<file path="src/rtl/pipe_sequencer.sv">
// pipe_sequencer: run-control FSM plus load-use stall and branch-flush generation
// for the IF/ID and ID/EX pipeline registers.
module pipe_sequencer #(
    parameter int REG_AW       = 3,
    parameter int DRAIN_CYCLES = 3,
    parameter int CNT_W        = 16
) (
    input  logic              clk,
    input  logic              rst,
    input  logic              start,
    input  logic              haltId,
    input  logic [REG_AW-1:0] idSrc1,
    input  logic [REG_AW-1:0] idSrc2,
    input  logic              idUse1,
    input  logic              idUse2,
    input  logic [REG_AW-1:0] exDst,
    input  logic              exRegWrite,
    input  logic              exMemRead,
    input  logic              branchTaken,
    output logic              pcEn,
    output logic              pcClear,
    output logic              ifIdEn,
    output logic              ifIdFlush,
    output logic              idExFlush,
    output logic              running,
    output logic              halted,
    output logic [CNT_W-1:0]  cycleCnt,
    output logic [CNT_W-1:0]  stallCnt
);
    localparam logic [2:0] S_IDLE   = 3'd0;
    localparam logic [2:0] S_LAUNCH = 3'd1;
    localparam logic [2:0] S_RUN    = 3'd2;
    localparam logic [2:0] S_DRAIN  = 3'd3;
    localparam logic [2:0] S_HALTED = 3'd4;

    logic [2:0]       state_q, state_d;
    logic [3:0]       drain_q, drain_d;
    logic [CNT_W-1:0] cycle_q, cycle_d, stall_q, stall_d;
    logic [CNT_W-1:0] cycle_inc, stall_inc;
    logic             hazard;

    assign hazard = exMemRead & exRegWrite &
                    ((idUse1 & (idSrc1 == exDst)) | (idUse2 & (idSrc2 == exDst)));
    assign cycle_inc = (&cycle_q) ? cycle_q : cycle_q + CNT_W'(1);
    assign stall_inc = (&stall_q) ? stall_q : stall_q + CNT_W'(1);

    always_comb begin
        state_d   = state_q;
        drain_d   = drain_q;
        cycle_d   = cycle_q;
        stall_d   = stall_q;
        pcEn      = 1'b0;
        pcClear   = 1'b0;
        ifIdEn    = 1'b0;
        ifIdFlush = 1'b1;
        idExFlush = 1'b1;
        case (state_q)
            S_IDLE, S_HALTED: state_d = start ? S_LAUNCH : state_q;
            S_LAUNCH: begin
                pcClear = 1'b1;
                cycle_d = '0;
                stall_d = '0;
                state_d = S_RUN;
            end
            S_RUN: begin
                cycle_d   = cycle_inc;
                pcEn      = 1'b1;
                ifIdEn    = 1'b1;
                ifIdFlush = 1'b0;
                idExFlush = 1'b0;
                // a taken branch squashes whatever sits in ID, hazard or halt
                if (branchTaken) begin
                    ifIdFlush = 1'b1;
                    idExFlush = 1'b1;
                end else if (hazard) begin
                    pcEn      = 1'b0;
                    ifIdEn    = 1'b0;
                    idExFlush = 1'b1;
                    stall_d   = stall_inc;
                end else if (haltId) begin
                    pcEn      = 1'b0;
                    ifIdFlush = 1'b1;
                    drain_d   = 4'(DRAIN_CYCLES);
                    state_d   = S_DRAIN;
                end
            end
            S_DRAIN: begin
                cycle_d   = cycle_inc;
                ifIdEn    = 1'b1;
                idExFlush = 1'b0;
                drain_d   = drain_q - 4'd1;
                state_d   = (drain_q == 4'd1) ? S_HALTED : S_DRAIN;
            end
            default: state_d = S_IDLE;
        endcase
    end

    always_ff @(posedge clk or negedge rst) begin
        if (!rst) begin
            state_q <= S_IDLE;
            drain_q <= '0;
            cycle_q <= '0;
            stall_q <= '0;
        end else begin
            state_q <= state_d;
            drain_q <= drain_d;
            cycle_q <= cycle_d;
            stall_q <= stall_d;
        end
    end

    assign running  = (state_q == S_RUN) | (state_q == S_DRAIN);
    assign halted   = state_q == S_HALTED;
    assign cycleCnt = cycle_q;
    assign stallCnt = stall_q;
endmodule

</file>
<file path="config.mk">
export PLATFORM = asap7
export DESIGN_NAME = pipe_sequencer
export DESIGN_NICKNAME = d
export VERILOG_FILES = /design/src/rtl/pipe_sequencer.sv
export SDC_FILE = /design/constraint.sdc
export NUM_CORES = 1
export LEC_CHECK = 0
export CORE_MARGIN = 1
export CORE_UTILIZATION = 50
export CORNER = BC
export DETAILED_ROUTE_END_ITERATION = 7
export DONT_BUFFER_PORTS = 1
export PLACE_DENSITY = 0.68
export SLEW_MARGIN = 30
export SYNTH_ARGS = -nofsm -noshare
export SYNTH_HDL_FRONTEND = slang
export SYNTH_SLANG_ARGS = --single-unit
</file>
<file path="constraint.sdc">
# times in ps, capacitances in fF
create_clock -name clk -period 270 [get_ports clk]
set_input_delay 13.5 -clock clk [delete_from_list [all_inputs] [get_ports clk]]
set_output_delay 13.5 -clock clk [all_outputs]
set_load 1 [all_outputs]
</file>
==> flow_metrics.env, run 1 <==
export IMPL_synth_warnings=1
export IMPL_outcome="complete, no violations"
export IMPL_irDropWorstVdd_mv=4.374
export IMPL_post_cts_resize_count=0
export IMPL_fin_skew_ps=4.343
export IMPL_route_detailed_wl_per_inst_microns=2.012
export IMPL_vias=3100
export IMPL_tns_ps=0
export IMPL_p_leak_nw=22.06
export IMPL_cts_htree_levels=2
export IMPL_antennaDiodeCount=0
export IMPL_grt_first_pass_wirelength_mm=1.399
export IMPL_postSynth_asyncResetShare_pct=100.0
export IMPL_post_route_cells_drive_above_1_share_pct=24.10
export IMPL_io_pins=57
export IMPL_cp_peak_stage_delay_ps=63
export IMPL_end_kind="primary output"
export IMPL_maxClockFrequency_mhz=4321
export IMPL_worst_pin_slew_ps=128.1
export IMPL_detail_route_wirelength_microns=859
export IMPL_ctsRootBufferMaster="BUFx2"
export IMPL_final_nets=378
export IMPL_postSynthAreaPerCell_sq_um=0.1302
export IMPL_ys_seq_elements=39
export IMPL_m3_length_microns=397
export IMPL_m4_layer_wire_length_in_the_routed_design_microns=115
export IMPL_drt_antenna_violating_nets=0
export IMPL_die_h_microns=11.10
export IMPL_drc=0
export IMPL_clock_path_buffers=2
export IMPL_pre_antenna_drt_iters=3
export IMPL_finalSetupViolCount=0
export IMPL_hold_violations=0
export IMPL_timing_critical_path_required_ps=257
export IMPL_tritoncts_clock_tree="done"
export IMPL_ys_flop_type="DFFASRHQNx1"
export IMPL_die_w_microns=11.10
export IMPL_start_kind="register"
export IMPL_timing_critical_path_max_delay_family="buffers and inverters"
export IMPL_cts_inserted_buffers=5
export IMPL_crit_path_max_fanout=13
export IMPL_timing_slew_headroom_pct=59.97
export IMPL_grt_start_max_net_pins=40
export IMPL_cts_reportedPaths_clkPinSlew_ps=27
export IMPL_worstPathCellList="INVx1 -> NAND2x1 -> INVx1 -> BUFx3 -> OA21x2"
export IMPL_final_min_period_over_clock_period_pct=85.72
export IMPL_detailedPlace_worstSlack_ps=48.16
export IMPL_most_common_library_cell_in_the_layout_ignoring_fill_and_taps="INVx1"
export IMPL_initial_utilization_pct=51.21
export IMPL_rsz0062_at_grt="no"
export IMPL_yosysUniqueCellTypes=33
export IMPL_groute_usage_overall_pct=8.759
export IMPL_floorplan_die_area_sq_um=123.2
export IMPL_worst_skew_pair_late_latency_ps=40
export IMPL_gp_congestion=0.5289
export IMPL_cts_post_setup_buffers_inserted=0
export IMPL_timing_final_crit_period_ps=231.5
export IMPL_crit_top_cell="INVx1"
export IMPL_number_of_global_route_vias_before_repair=2876
export IMPL_route_layer_m2_wl_microns=319
export IMPL_clock_sinks=39
export IMPL_synthesis_instances=318
export IMPL_most_frequent_cells_in_the_layout="INVx1 (46), DFFASRHQNx1 (39), TIEHIx1 (39), AO21x1 (20)"
export IMPL_place_hpwl_microns=644.5
export IMPL_post_drt_via_cell_ratio=7.260
export IMPL_n_fill_cell=482
export IMPL_row_count=33
export IMPL_powerDensity_nw_per_um2=19480
export IMPL_fin_total_pwr_mw=0.8800
export IMPL_synthesis_area_sq_um=41.39
export IMPL_crit_path_top_delay_cell="DFFASRHQNx1"
export IMPL_timing_setup_critical_path_class="reg -> out"
export IMPL_setup_ws_ps=38.55
export IMPL_register_area_share_after_synthesis_pct=35.72
export IMPL_max_cap_violations=0
export IMPL_numPortBuffers=0
export IMPL_syn_to_final_growth_pct=9.157
export IMPL_placeableCoreArea_sq_um=80.83
export IMPL_drt_first_iter_violations=60
export IMPL_critical_path_at_ps=218
export IMPL_number_of_buffer_and_inverter_instances_along_the_worst_setup_path=3
export IMPL_report_final_slew_viol_count=0
export IMPL_holdCritPathClass="in -> reg"
export IMPL_globalRouteOverflowTotal=0
[sequential cells by signal, summed over array words and instances, names as in the netlist]
| register | flops |
|---|---|
| cycleCnt | 16 |
| stallCnt | 16 |
| state_q | 3 |
| drain_q | 4 |
[cell usage after synthesis (9+ instances only)]
cell type	count	area, sq um
AO21x1	20	1.750
OR4x1	17	1.735
AOI21x1	16	1.866
AND2x2	9	0.7873
OA211x2	12	1.400
OAI21x1	13	1.516
INVx1	46	2.012
NOR2x1	12	1.050
BUFx2	11	0.8019
DFFASRHQNx1	39	14.78
AND3x1	11	0.9623
OR3x1	17	1.487
NAND2x1	14	1.225
OA21x2	13	1.327
[worst paths after layout]
| kind | end | start | cells after the start | slack [ps] |
|---|---|---|---|---|
| setup / recovery | ifIdEn | state_q[1]$_DFFE_PN0P_ | 5 | 39 |
| hold / removal | drain_q[3]$_DFFE_PN0P_ | haltId | 3 | 2 |
| setup reg to reg | cycleCnt[13]$_DFFE_PN0P_ | cycleCnt[0]$_DFFE_PN0P_ | 6 | 42 |
| hold reg to reg | stallCnt[6]$_DFFE_PN0P_ | stallCnt[6]$_DFFE_PN0P_ | 1 | 44 |
| max in group asynchronous | drain_q[3]$_DFFE_PN0P_ | rst | 2 | 239 |
| min in group asynchronous | stallCnt[2]$_DFFE_PN0P_ | rst | 2 | 6 |
[logic make-up (layout without fill, tap and decap cells)]
group	count (synthesis)	in the layout	share of synthesized area, %
compound gates	93	93	25.11
other cells	1	39	0.1057
buf+inv	64	69	8.630
simple gates	107	107	25.01
flops	39	39	35.72
xor+xnor	14	14	5.424
[routing by layer]
| metal | share of wire (%) | track usage [%] | up-vias |
|---|---|---|---|
| M7 | 0 | 0 | - |
| M6 | 0 | 0 | 0 |
| M5 | 3.1 | 2.116 | 0 |
| M4 | 13 | 4.435 | 33 |
| M3 | 46 | 16.58 | 191 |
| M2 | 37 | 19.87 | 1715 |
| M1 | - | - | 1161 |
[report_power, final]
| group | leakage (nW) | switching (mW) | total [mW] | internal, mW |
|---|---|---|---|---|
| sequential | 4.12 | 0.0850 | 0.336 | 0.251 |
| clock | 0.359 | 0.0760 | 0.110 | 0.0340 |
| combinational | 17.6 | 0.243 | 0.434 | 0.191 |
[worst reg2reg max path, stage delays in order (launching register included)]
cell	delay, ps
DFFASRHQNx1	59
OR4x1	51
OR2x2	34
OAI21x1	15
BUFx3	25
AO21x1	18
OA21x2	15
[through the flow]
| step | std cells | area, sq um | hold WS [ps] | util [%] |
|---|---|---|---|---|
| 6_report | 427 | 45.18 | 2.219 | 55.90 |
| 4_1_cts | 427 | 45.18 | 1.563 | 55.90 |
| 3_3_place_gp | 412 | 44.09 | -2.092 | 54.55 |
| 3_5_place_dp | 412 | 44.09 | -2.185 | 54.55 |
| 5_1_grt | 427 | 45.18 | 1.792 | 55.90 |
| 2_1_floorplan | 356 | 43.05 | -3.404 | - |
[cell type report]
class	count	area, sq um	share of cell area, %
inverters	47	2.070	4.582
tie cells	39	1.706	3.775
multi-input cells	214	22.99	50.89
clock buffers	6	0.4374	0.9681
well taps	66	1.925	4.259
flip-flops and latches	39	14.78	32.72
repair buffers	14	1.123	2.485
clock inverters	2	0.1458	0.3227
[timing repair]
| item | 4_1_cts | 5_1_grt |
|---|---|---|
| endpoints found under the setup margin | 0 | 0 |
| hold endpoints to repair | 42 | 0 |
| hold buffers | 7 | 0 |
(Power assumes the default switching activity.)
==> run 2: changes to the inputs <==
--- a/config.mk
+++ b/config.mk
@@ -8,6 +8,7 @@
 export CORE_MARGIN = 1
 export CORE_UTILIZATION = 50
 export CORNER = BC
+export CTS_BUF_LIST = BUFx8_ASAP7_75t_R
 export DETAILED_ROUTE_END_ITERATION = 7
 export DONT_BUFFER_PORTS = 1
 export PLACE_DENSITY = 0.68
==> flow_metrics.env, run 2 (same netlist as run 1, synthesis figures left out) <==
export IMPL_dpl_cell_count=412
export IMPL_grt_first_pass_wirelength_mm=1.401
export IMPL_violated_checks="hold timing"
export IMPL_layout_cells_non_filler=424
export IMPL_groute_usage_overall_pct=8.753
export IMPL_worst_r2r_path_depth=6
export IMPL_grt_start_max_net_pins=40
export IMPL_worst_pin_slew_ps=126.0
export IMPL_end_kind="register"
export IMPL_setup_worst_path_start="cycleCnt[0]$_DFFE_PN0P_"
export IMPL_powerDensity_nw_per_um2=20630
export IMPL_die_h_microns=11.10
export IMPL_final_nets=375
export IMPL_syn_to_final_growth_pct=9.791
export IMPL_final_min_period_over_clock_period_pct=83.77
export IMPL_timing_slew_headroom_pct=60.61
export IMPL_clock_path_buffers=2
export IMPL_post_route_cells_drive_above_1_share_pct=23.18
export IMPL_post_cts_resize_count=0
export IMPL_irDropWorstVdd_mv=5.049
export IMPL_io_pins=57
export IMPL_most_frequent_cells_in_the_layout="INVx1 (47), DFFASRHQNx1 (39), TIEHIx1 (39), AO21x1 (20)"
export IMPL_layout_cell_area_non_filler_sq_um=45.45
export IMPL_post_drt_via_cell_ratio=7.300
export IMPL_timing_final_crit_period_ps=226.2
export IMPL_initial_utilization_pct=51.21
export IMPL_vias=3095
export IMPL_drt_first_iter_violations=92
export IMPL_maxClockFrequency_mhz=4421
export IMPL_fin_skew_ps=2.359
export IMPL_setup_ws_ps=43.82
export IMPL_antennaDiodeCount=0
export IMPL_critical_path_at_ps=250
export IMPL_holdWs_ps=-0.1618
export IMPL_detailedPlace_worstSlack_ps=48.16
export IMPL_timing_critical_path_required_ps=294
export IMPL_row_count=33
export IMPL_cts_post_setup_buffers_inserted=0
export IMPL_crit_path_max_fanout=10
export IMPL_start_kind="register"
export IMPL_place_hpwl_microns=644.5
export IMPL_regToRegEndpoint="cycleCnt[13]$_DFFE_PN0P_"
export IMPL_cts_htree_levels=2
export IMPL_holdCritPathClass="in -> async"
export IMPL_drc=0
export IMPL_detail_route_wirelength_microns=859
export IMPL_final_core_util_pct=56.22
export IMPL_numPortBuffers=0
export IMPL_worst_r2r_startpoint="cycleCnt[0]$_DFFE_PN0P_"
export IMPL_rsz0062_at_grt="no"
export IMPL_cts_reportedPaths_clkPinSlew_ps=13
export IMPL_most_common_library_cell_in_the_layout_ignoring_fill_and_taps="INVx1"
export IMPL_die_w_microns=11.10
export IMPL_worstPathCellList="OR4x1 -> OR2x2 -> OAI21x1 -> BUFx3 -> AO21x1 -> OA21x2"
export IMPL_clock_sinks=39
export IMPL_drt_antenna_violating_nets=0
export IMPL_placeableCoreArea_sq_um=80.83
export IMPL_fin_total_pwr_mw=0.9378
export IMPL_max_cap_violations=0
export IMPL_p_leak_nw=22.43
export IMPL_dpl_instance_area_sq_um=44.09
export IMPL_reg2reg_slack_ps=44
export IMPL_worst_skew_pair_late_latency_ps=37
export IMPL_timing_setup_critical_path_class="reg -> reg"
export IMPL_route_detailed_wl_per_inst_microns=2.026
export IMPL_pre_antenna_drt_iters=3
export IMPL_finalSetupViolCount=0
export IMPL_endpoint="cycleCnt[13]$_DFFE_PN0P_"
export IMPL_tritoncts_clock_tree="done"
export IMPL_floorplan_die_area_sq_um=123.2
export IMPL_number_of_global_route_vias_before_repair=2867
export IMPL_crit_path_top_delay_cell="DFFASRHQNx1"
export IMPL_cp_peak_stage_delay_ps=55
export IMPL_cts_inserted_buffers=5
export IMPL_tns_ps=0
export IMPL_globalRouteOverflowTotal=0
export IMPL_outcome="finished with violations"
export IMPL_hold_violations=2
export IMPL_gp_congestion=0.5289
export IMPL_report_final_slew_viol_count=0
export IMPL_ctsRootBufferMaster="BUFx8"
export IMPL_cts_hold_buf=4
-- run 2: metal layers --
layer	up-vias	share of wire, %	GRT usage [%]	wire [microns]
M1	1155	-	-	-
M2	1701	36	20.08	313
M5	0	3.1	2.218	27
M6	0	0	0	0
M7	-	0	0	0
M4	35	14	4.139	120
M3	204	46	16.53	398
-- run 2: area by class of cell --
cell class / count / area, sq um
clock inverter: 3 / 0.1895
inverter: 47 / 2.070
fill: 475 / 35.39
sequential: 39 / 14.78
clock buffer: 5 / 0.8748
tie: 39 / 1.706
multi-input combinational: 214 / 22.99
timing repair buffer: 11 / 0.9040
tap: 66 / 1.925
-- run 2: power breakdown --
part | internal [mW] | total [mW] | switching (mW)
Combinational | 0.189 | 0.432 | 0.242
Clock | 0.0886 | 0.168 | 0.0796
Sequential | 0.253 | 0.338 | 0.0849
Total | 0.531 | 0.938 | 0.407
-- run 2: worst min-delay path by stage --
| stage | from | endpoint | cells past startpoint |
|---|---|---|---|
| global placement | rst | stallCnt[2]$_DFFE_PN0P_ | 0 |
| CTS | branchTaken | drain_q[3]$_DFFE_PN0P_ | 2 |
| global route | branchTaken | drain_q[3]$_DFFE_PN0P_ | 2 |
| finish | rst | stallCnt[8]$_DFFE_PN0P_ | 1 |
| floorplan | rst | cycleCnt[0]$_DFFE_PN0P_ | 0 |
| detailed placement | rst | stallCnt[2]$_DFFE_PN0P_ | 0 |
-- run 2: critical path, delay by kind of cell (launching register included) --
family / cells / cell delay (ps)
flip-flops: 1 / 55
AO/OA/AOI/OAI: 3 / 47
AND/OR/NAND/NOR: 2 / 83
buffers and inverters: 1 / 25
==> run 3: changes to the inputs <==
--- a/config.mk
+++ b/config.mk
@@ -5,13 +5,14 @@
 export SDC_FILE = /design/constraint.sdc
 export NUM_CORES = 1
 export LEC_CHECK = 0
+export ABC_AREA = 1
 export CORE_MARGIN = 1
 export CORE_UTILIZATION = 50
 export CORNER = BC
 export CTS_BUF_LIST = BUFx8_ASAP7_75t_R
 export DETAILED_ROUTE_END_ITERATION = 7
 export DONT_BUFFER_PORTS = 1
-export PLACE_DENSITY = 0.68
+export PLACE_DENSITY = 0.7
 export SLEW_MARGIN = 30
 export SYNTH_ARGS = -nofsm -noshare
 export SYNTH_HDL_FRONTEND = slang
==> constraint.sdc (replaced) <==
# times in ps, capacitances in fF
create_clock -name clk -period 205 [get_ports clk]
set_input_delay 10.25 -clock clk [delete_from_list [all_inputs] [get_ports clk]]
set_output_delay 10.25 -clock clk [all_outputs]
set_load 1 [all_outputs]
==> flow_metrics.env, run 3 <==
export IMPL_ys_flop_type="DFFASRHQNx1"
export IMPL_final_core_util_pct=62.14
export IMPL_synth_commonest_cells="OAI21x1 (60), INVx1 (40), DFFASRHQNx1 (39), NAND2x1 (34), NOR2x1 (28)"
export IMPL_pwr_share_clk_pct=15.2
export IMPL_rsz0062_at_grt="yes"
export IMPL_hold_violations=0
export IMPL_synthesis_area_sq_um=42.40
export IMPL_hold_path_cell_count=4
export IMPL_placeableCoreArea_sq_um=81.79
export IMPL_reg2reg_slack_ps=5
export IMPL_timing_critical_path_required_ps=228
export IMPL_tritoncts_clock_tree="done"
export IMPL_syn_to_final_growth_pct=19.88
export IMPL_detail_route_wirelength_microns=756
export IMPL_ctsRootBufferMaster="BUFx8"
export IMPL_clock_path_buffers=2
export IMPL_post_drt_via_cell_ratio=6.158
export IMPL_layout_cell_area_non_filler_sq_um=50.83
export IMPL_synthTopCellsByArea="DFFASRHQNx1 (35%), OAI21x1 (17%), XOR2x2 (9.1%), NAND2x1 (7.0%), NOR2x1 (5.8%)"
export IMPL_crit_path_max_fanout=3
export IMPL_report_final_slew_viol_count=0
export IMPL_cts_inserted_buffers=5
export IMPL_power_combinational_fraction_pct=63.2
export IMPL_worst_skew_pair_late_latency_ps=36
export IMPL_outcome="complete, no violations"
export IMPL_most_common_library_cell_in_the_layout_ignoring_fill_and_taps="OAI21x1"
export IMPL_clock_sinks=39
export IMPL_synthesis_instances=307
export IMPL_m3_length_microns=366
export IMPL_maxClockFrequency_mhz=4989
export IMPL_die_w_microns=11.21
export IMPL_drt_first_iter_violations=45
export IMPL_antennaDiodeCount=0
export IMPL_worst_r2r_startpoint="cycleCnt[3]$_DFFE_PN0P_"
export IMPL_critical_path_at_ps=223
export IMPL_timing_final_crit_period_ps=200.4
export IMPL_timing_setup_critical_path_class="reg -> reg"
export IMPL_vias=2839
export IMPL_power_sequential_fraction_pct=21.6
export IMPL_worst_pin_slew_ps=136.7
export IMPL_dpl_cell_count=430
export IMPL_yosysUniqueCellTypes=28
export IMPL_worst_hold_path_endpoint="state_q[0]$_DFFE_PN0P_"
export IMPL_pre_antenna_drt_iters=2
export IMPL_number_of_global_route_vias_before_repair=2643
export IMPL_fin_total_pwr_mw=1.457
export IMPL_netSwitchingPower_mw=0.7236
export IMPL_drt_antenna_violating_nets=0
export IMPL_io_pins=57
export IMPL_irDropWorstVdd_mv=9.119
export IMPL_max_cap_violations=0
export IMPL_hold_start="branchTaken"
export IMPL_synth_warnings=1
export IMPL_dpl_instance_area_sq_um=47.63
export IMPL_initial_utilization_pct=51.84
export IMPL_end_kind="register"
export IMPL_synth_top_area_share_pct=34.87
export IMPL_drc=0
export IMPL_register_area_share_after_synthesis_pct=34.87
export IMPL_start_kind="register"
export IMPL_globalRouteOverflowTotal=0
export IMPL_most_frequent_cells_in_the_layout="OAI21x1 (60), INVx1 (41), DFFASRHQNx1 (39), TIEHIx1 (39), BUFx3 (36)"
export IMPL_fin_skew_ps=1.819
export IMPL_m4_layer_wire_length_in_the_routed_design_microns=71
export IMPL_yosysTopAreaCell="DFFASRHQNx1"
export IMPL_ys_seq_elements=39
export IMPL_powerDensity_nw_per_um2=28670
export IMPL_cts_reportedPaths_clkPinSlew_ps=12
export IMPL_final_min_period_over_clock_period_pct=97.78
export IMPL_p_leak_nw=28.09
export IMPL_regToRegEndpoint="cycleCnt[12]$_DFFE_PN0P_"
export IMPL_route_detailed_wl_per_inst_microns=1.640
export IMPL_route_layer_m2_wl_microns=276
export IMPL_gp_congestion=0.5345
export IMPL_synth_most_common_cell="OAI21x1"
export IMPL_cts_htree_levels=2
export IMPL_place_hpwl_microns=581.3
export IMPL_grt_start_max_net_pins=40
export IMPL_post_route_cells_drive_above_1_share_pct=30.63
export IMPL_internal_power_mw=0.7334
export IMPL_row_count=33
export IMPL_groute_usage_overall_pct=7.562
export IMPL_finalSetupViolCount=0
export IMPL_holdCritPathClass="in -> reg"
export IMPL_timing_slew_headroom_pct=57.28
export IMPL_floorplan_die_area_sq_um=125.6
export IMPL_numPortBuffers=0
export IMPL_postSynthAreaPerCell_sq_um=0.1381
export IMPL_layout_cells_non_filler=461
export IMPL_worst_r2r_path_depth=10
export IMPL_final_nets=412
export IMPL_postSynth_asyncResetShare_pct=100.0
export IMPL_p_sw_share_pct=49.66
export IMPL_grt_first_pass_wirelength_mm=1.209
export IMPL_die_h_microns=11.21
run 3: critical path: stages, from the launching register on:
cell and delay, ps:
DFFASRHQNx1 45, NOR2x1 17, NAND2x2 15, NOR2x2 12, BUFx6f 15, NAND2x1 10, NOR2x1 18, NAND2x1 12
XOR2x2 26, NAND2x1 8, OAI21x1 6
run 3: power groups by stage:
stage	registers [mW]	clock network (mW)	logic, mW
after floorplan	0.332	0	0.723
after global placement	0.325	0	0.856
after detailed placement	0.326	0	0.856
after CTS	0.315	0.225	0.903
after global routing	0.319	0.234	0.959
final	0.315	0.221	0.921
run 3: final cells by class:
cell class	count	area (sq um)
Clock inverter	3	0.1895
Tap cell	66	1.925
Timing Repair Buffer	48	4.359
Inverter	51	2.406
Tie cell	39	1.706
Fill cell	472	30.97
Multi-Input combinational cell	210	24.58
Clock buffer	5	0.8748
Sequential cell	39	14.78
run 3: repair_timing:
action                                  4_1_cts  5_1_grt
setup buffers                                 3       12
pin swaps                                     0       10
endpoints found under the setup margin        1       24
hold buffers                                  7        0
endpoints found under the hold margin        45        0
resized for setup                             1        3
cloned                                        0        1
run 3: per-stage QoR:
stage | TNS (ps) | setup slack (ps) | hold WS [ps]
floorplan | -176.1 | -8.921 | -6.654
global placement | 0 | 8.292 | -5.560
detailed placement | 0 | 5.658 | -6.035
CTS | 0 | 3.754 | 2.055
global route | -6.150 | -1.959 | 5.762
finish | 0 | 4.557 | 5.363
run 3: layer usage:
layer | part of all wire, % | global-route usage, %
M2 | 37 | 15.98
M3 | 48 | 15.46
M4 | 9.4 | 3.292
M5 | 5.4 | 2.212
M6 | 0 | 0
M7 | 0 | 0
run 3: how the worst max path moves through the flow:
stage / end / cells past startpoint / start / slack, ps
after floorplan: cycleCnt[4]$_DFFE_PN0P_ / 9 / cycleCnt[4]$_DFFE_PN0P_ / -9
after global placement: cycleCnt[0]$_DFFE_PN0P_ / 9 / cycleCnt[0]$_DFFE_PN0P_ / 8
after detailed placement: cycleCnt[8]$_DFFE_PN0P_ / 9 / cycleCnt[0]$_DFFE_PN0P_ / 6
after CTS: cycleCnt[8]$_DFFE_PN0P_ / 9 / cycleCnt[0]$_DFFE_PN0P_ / 4
after global routing: cycleCnt[2]$_DFFE_PN0P_ / 10 / cycleCnt[3]$_DFFE_PN0P_ / -2
final: cycleCnt[12]$_DFFE_PN0P_ / 10 / cycleCnt[3]$_DFFE_PN0P_ / 5
run 3: logic make-up after synthesis:
family,share of synthesized area [%]
simple gates,25.34
compound gates,20.80
buf+inv,7.531
flops,34.87
xor+xnor,11.35
other cells,0.1032
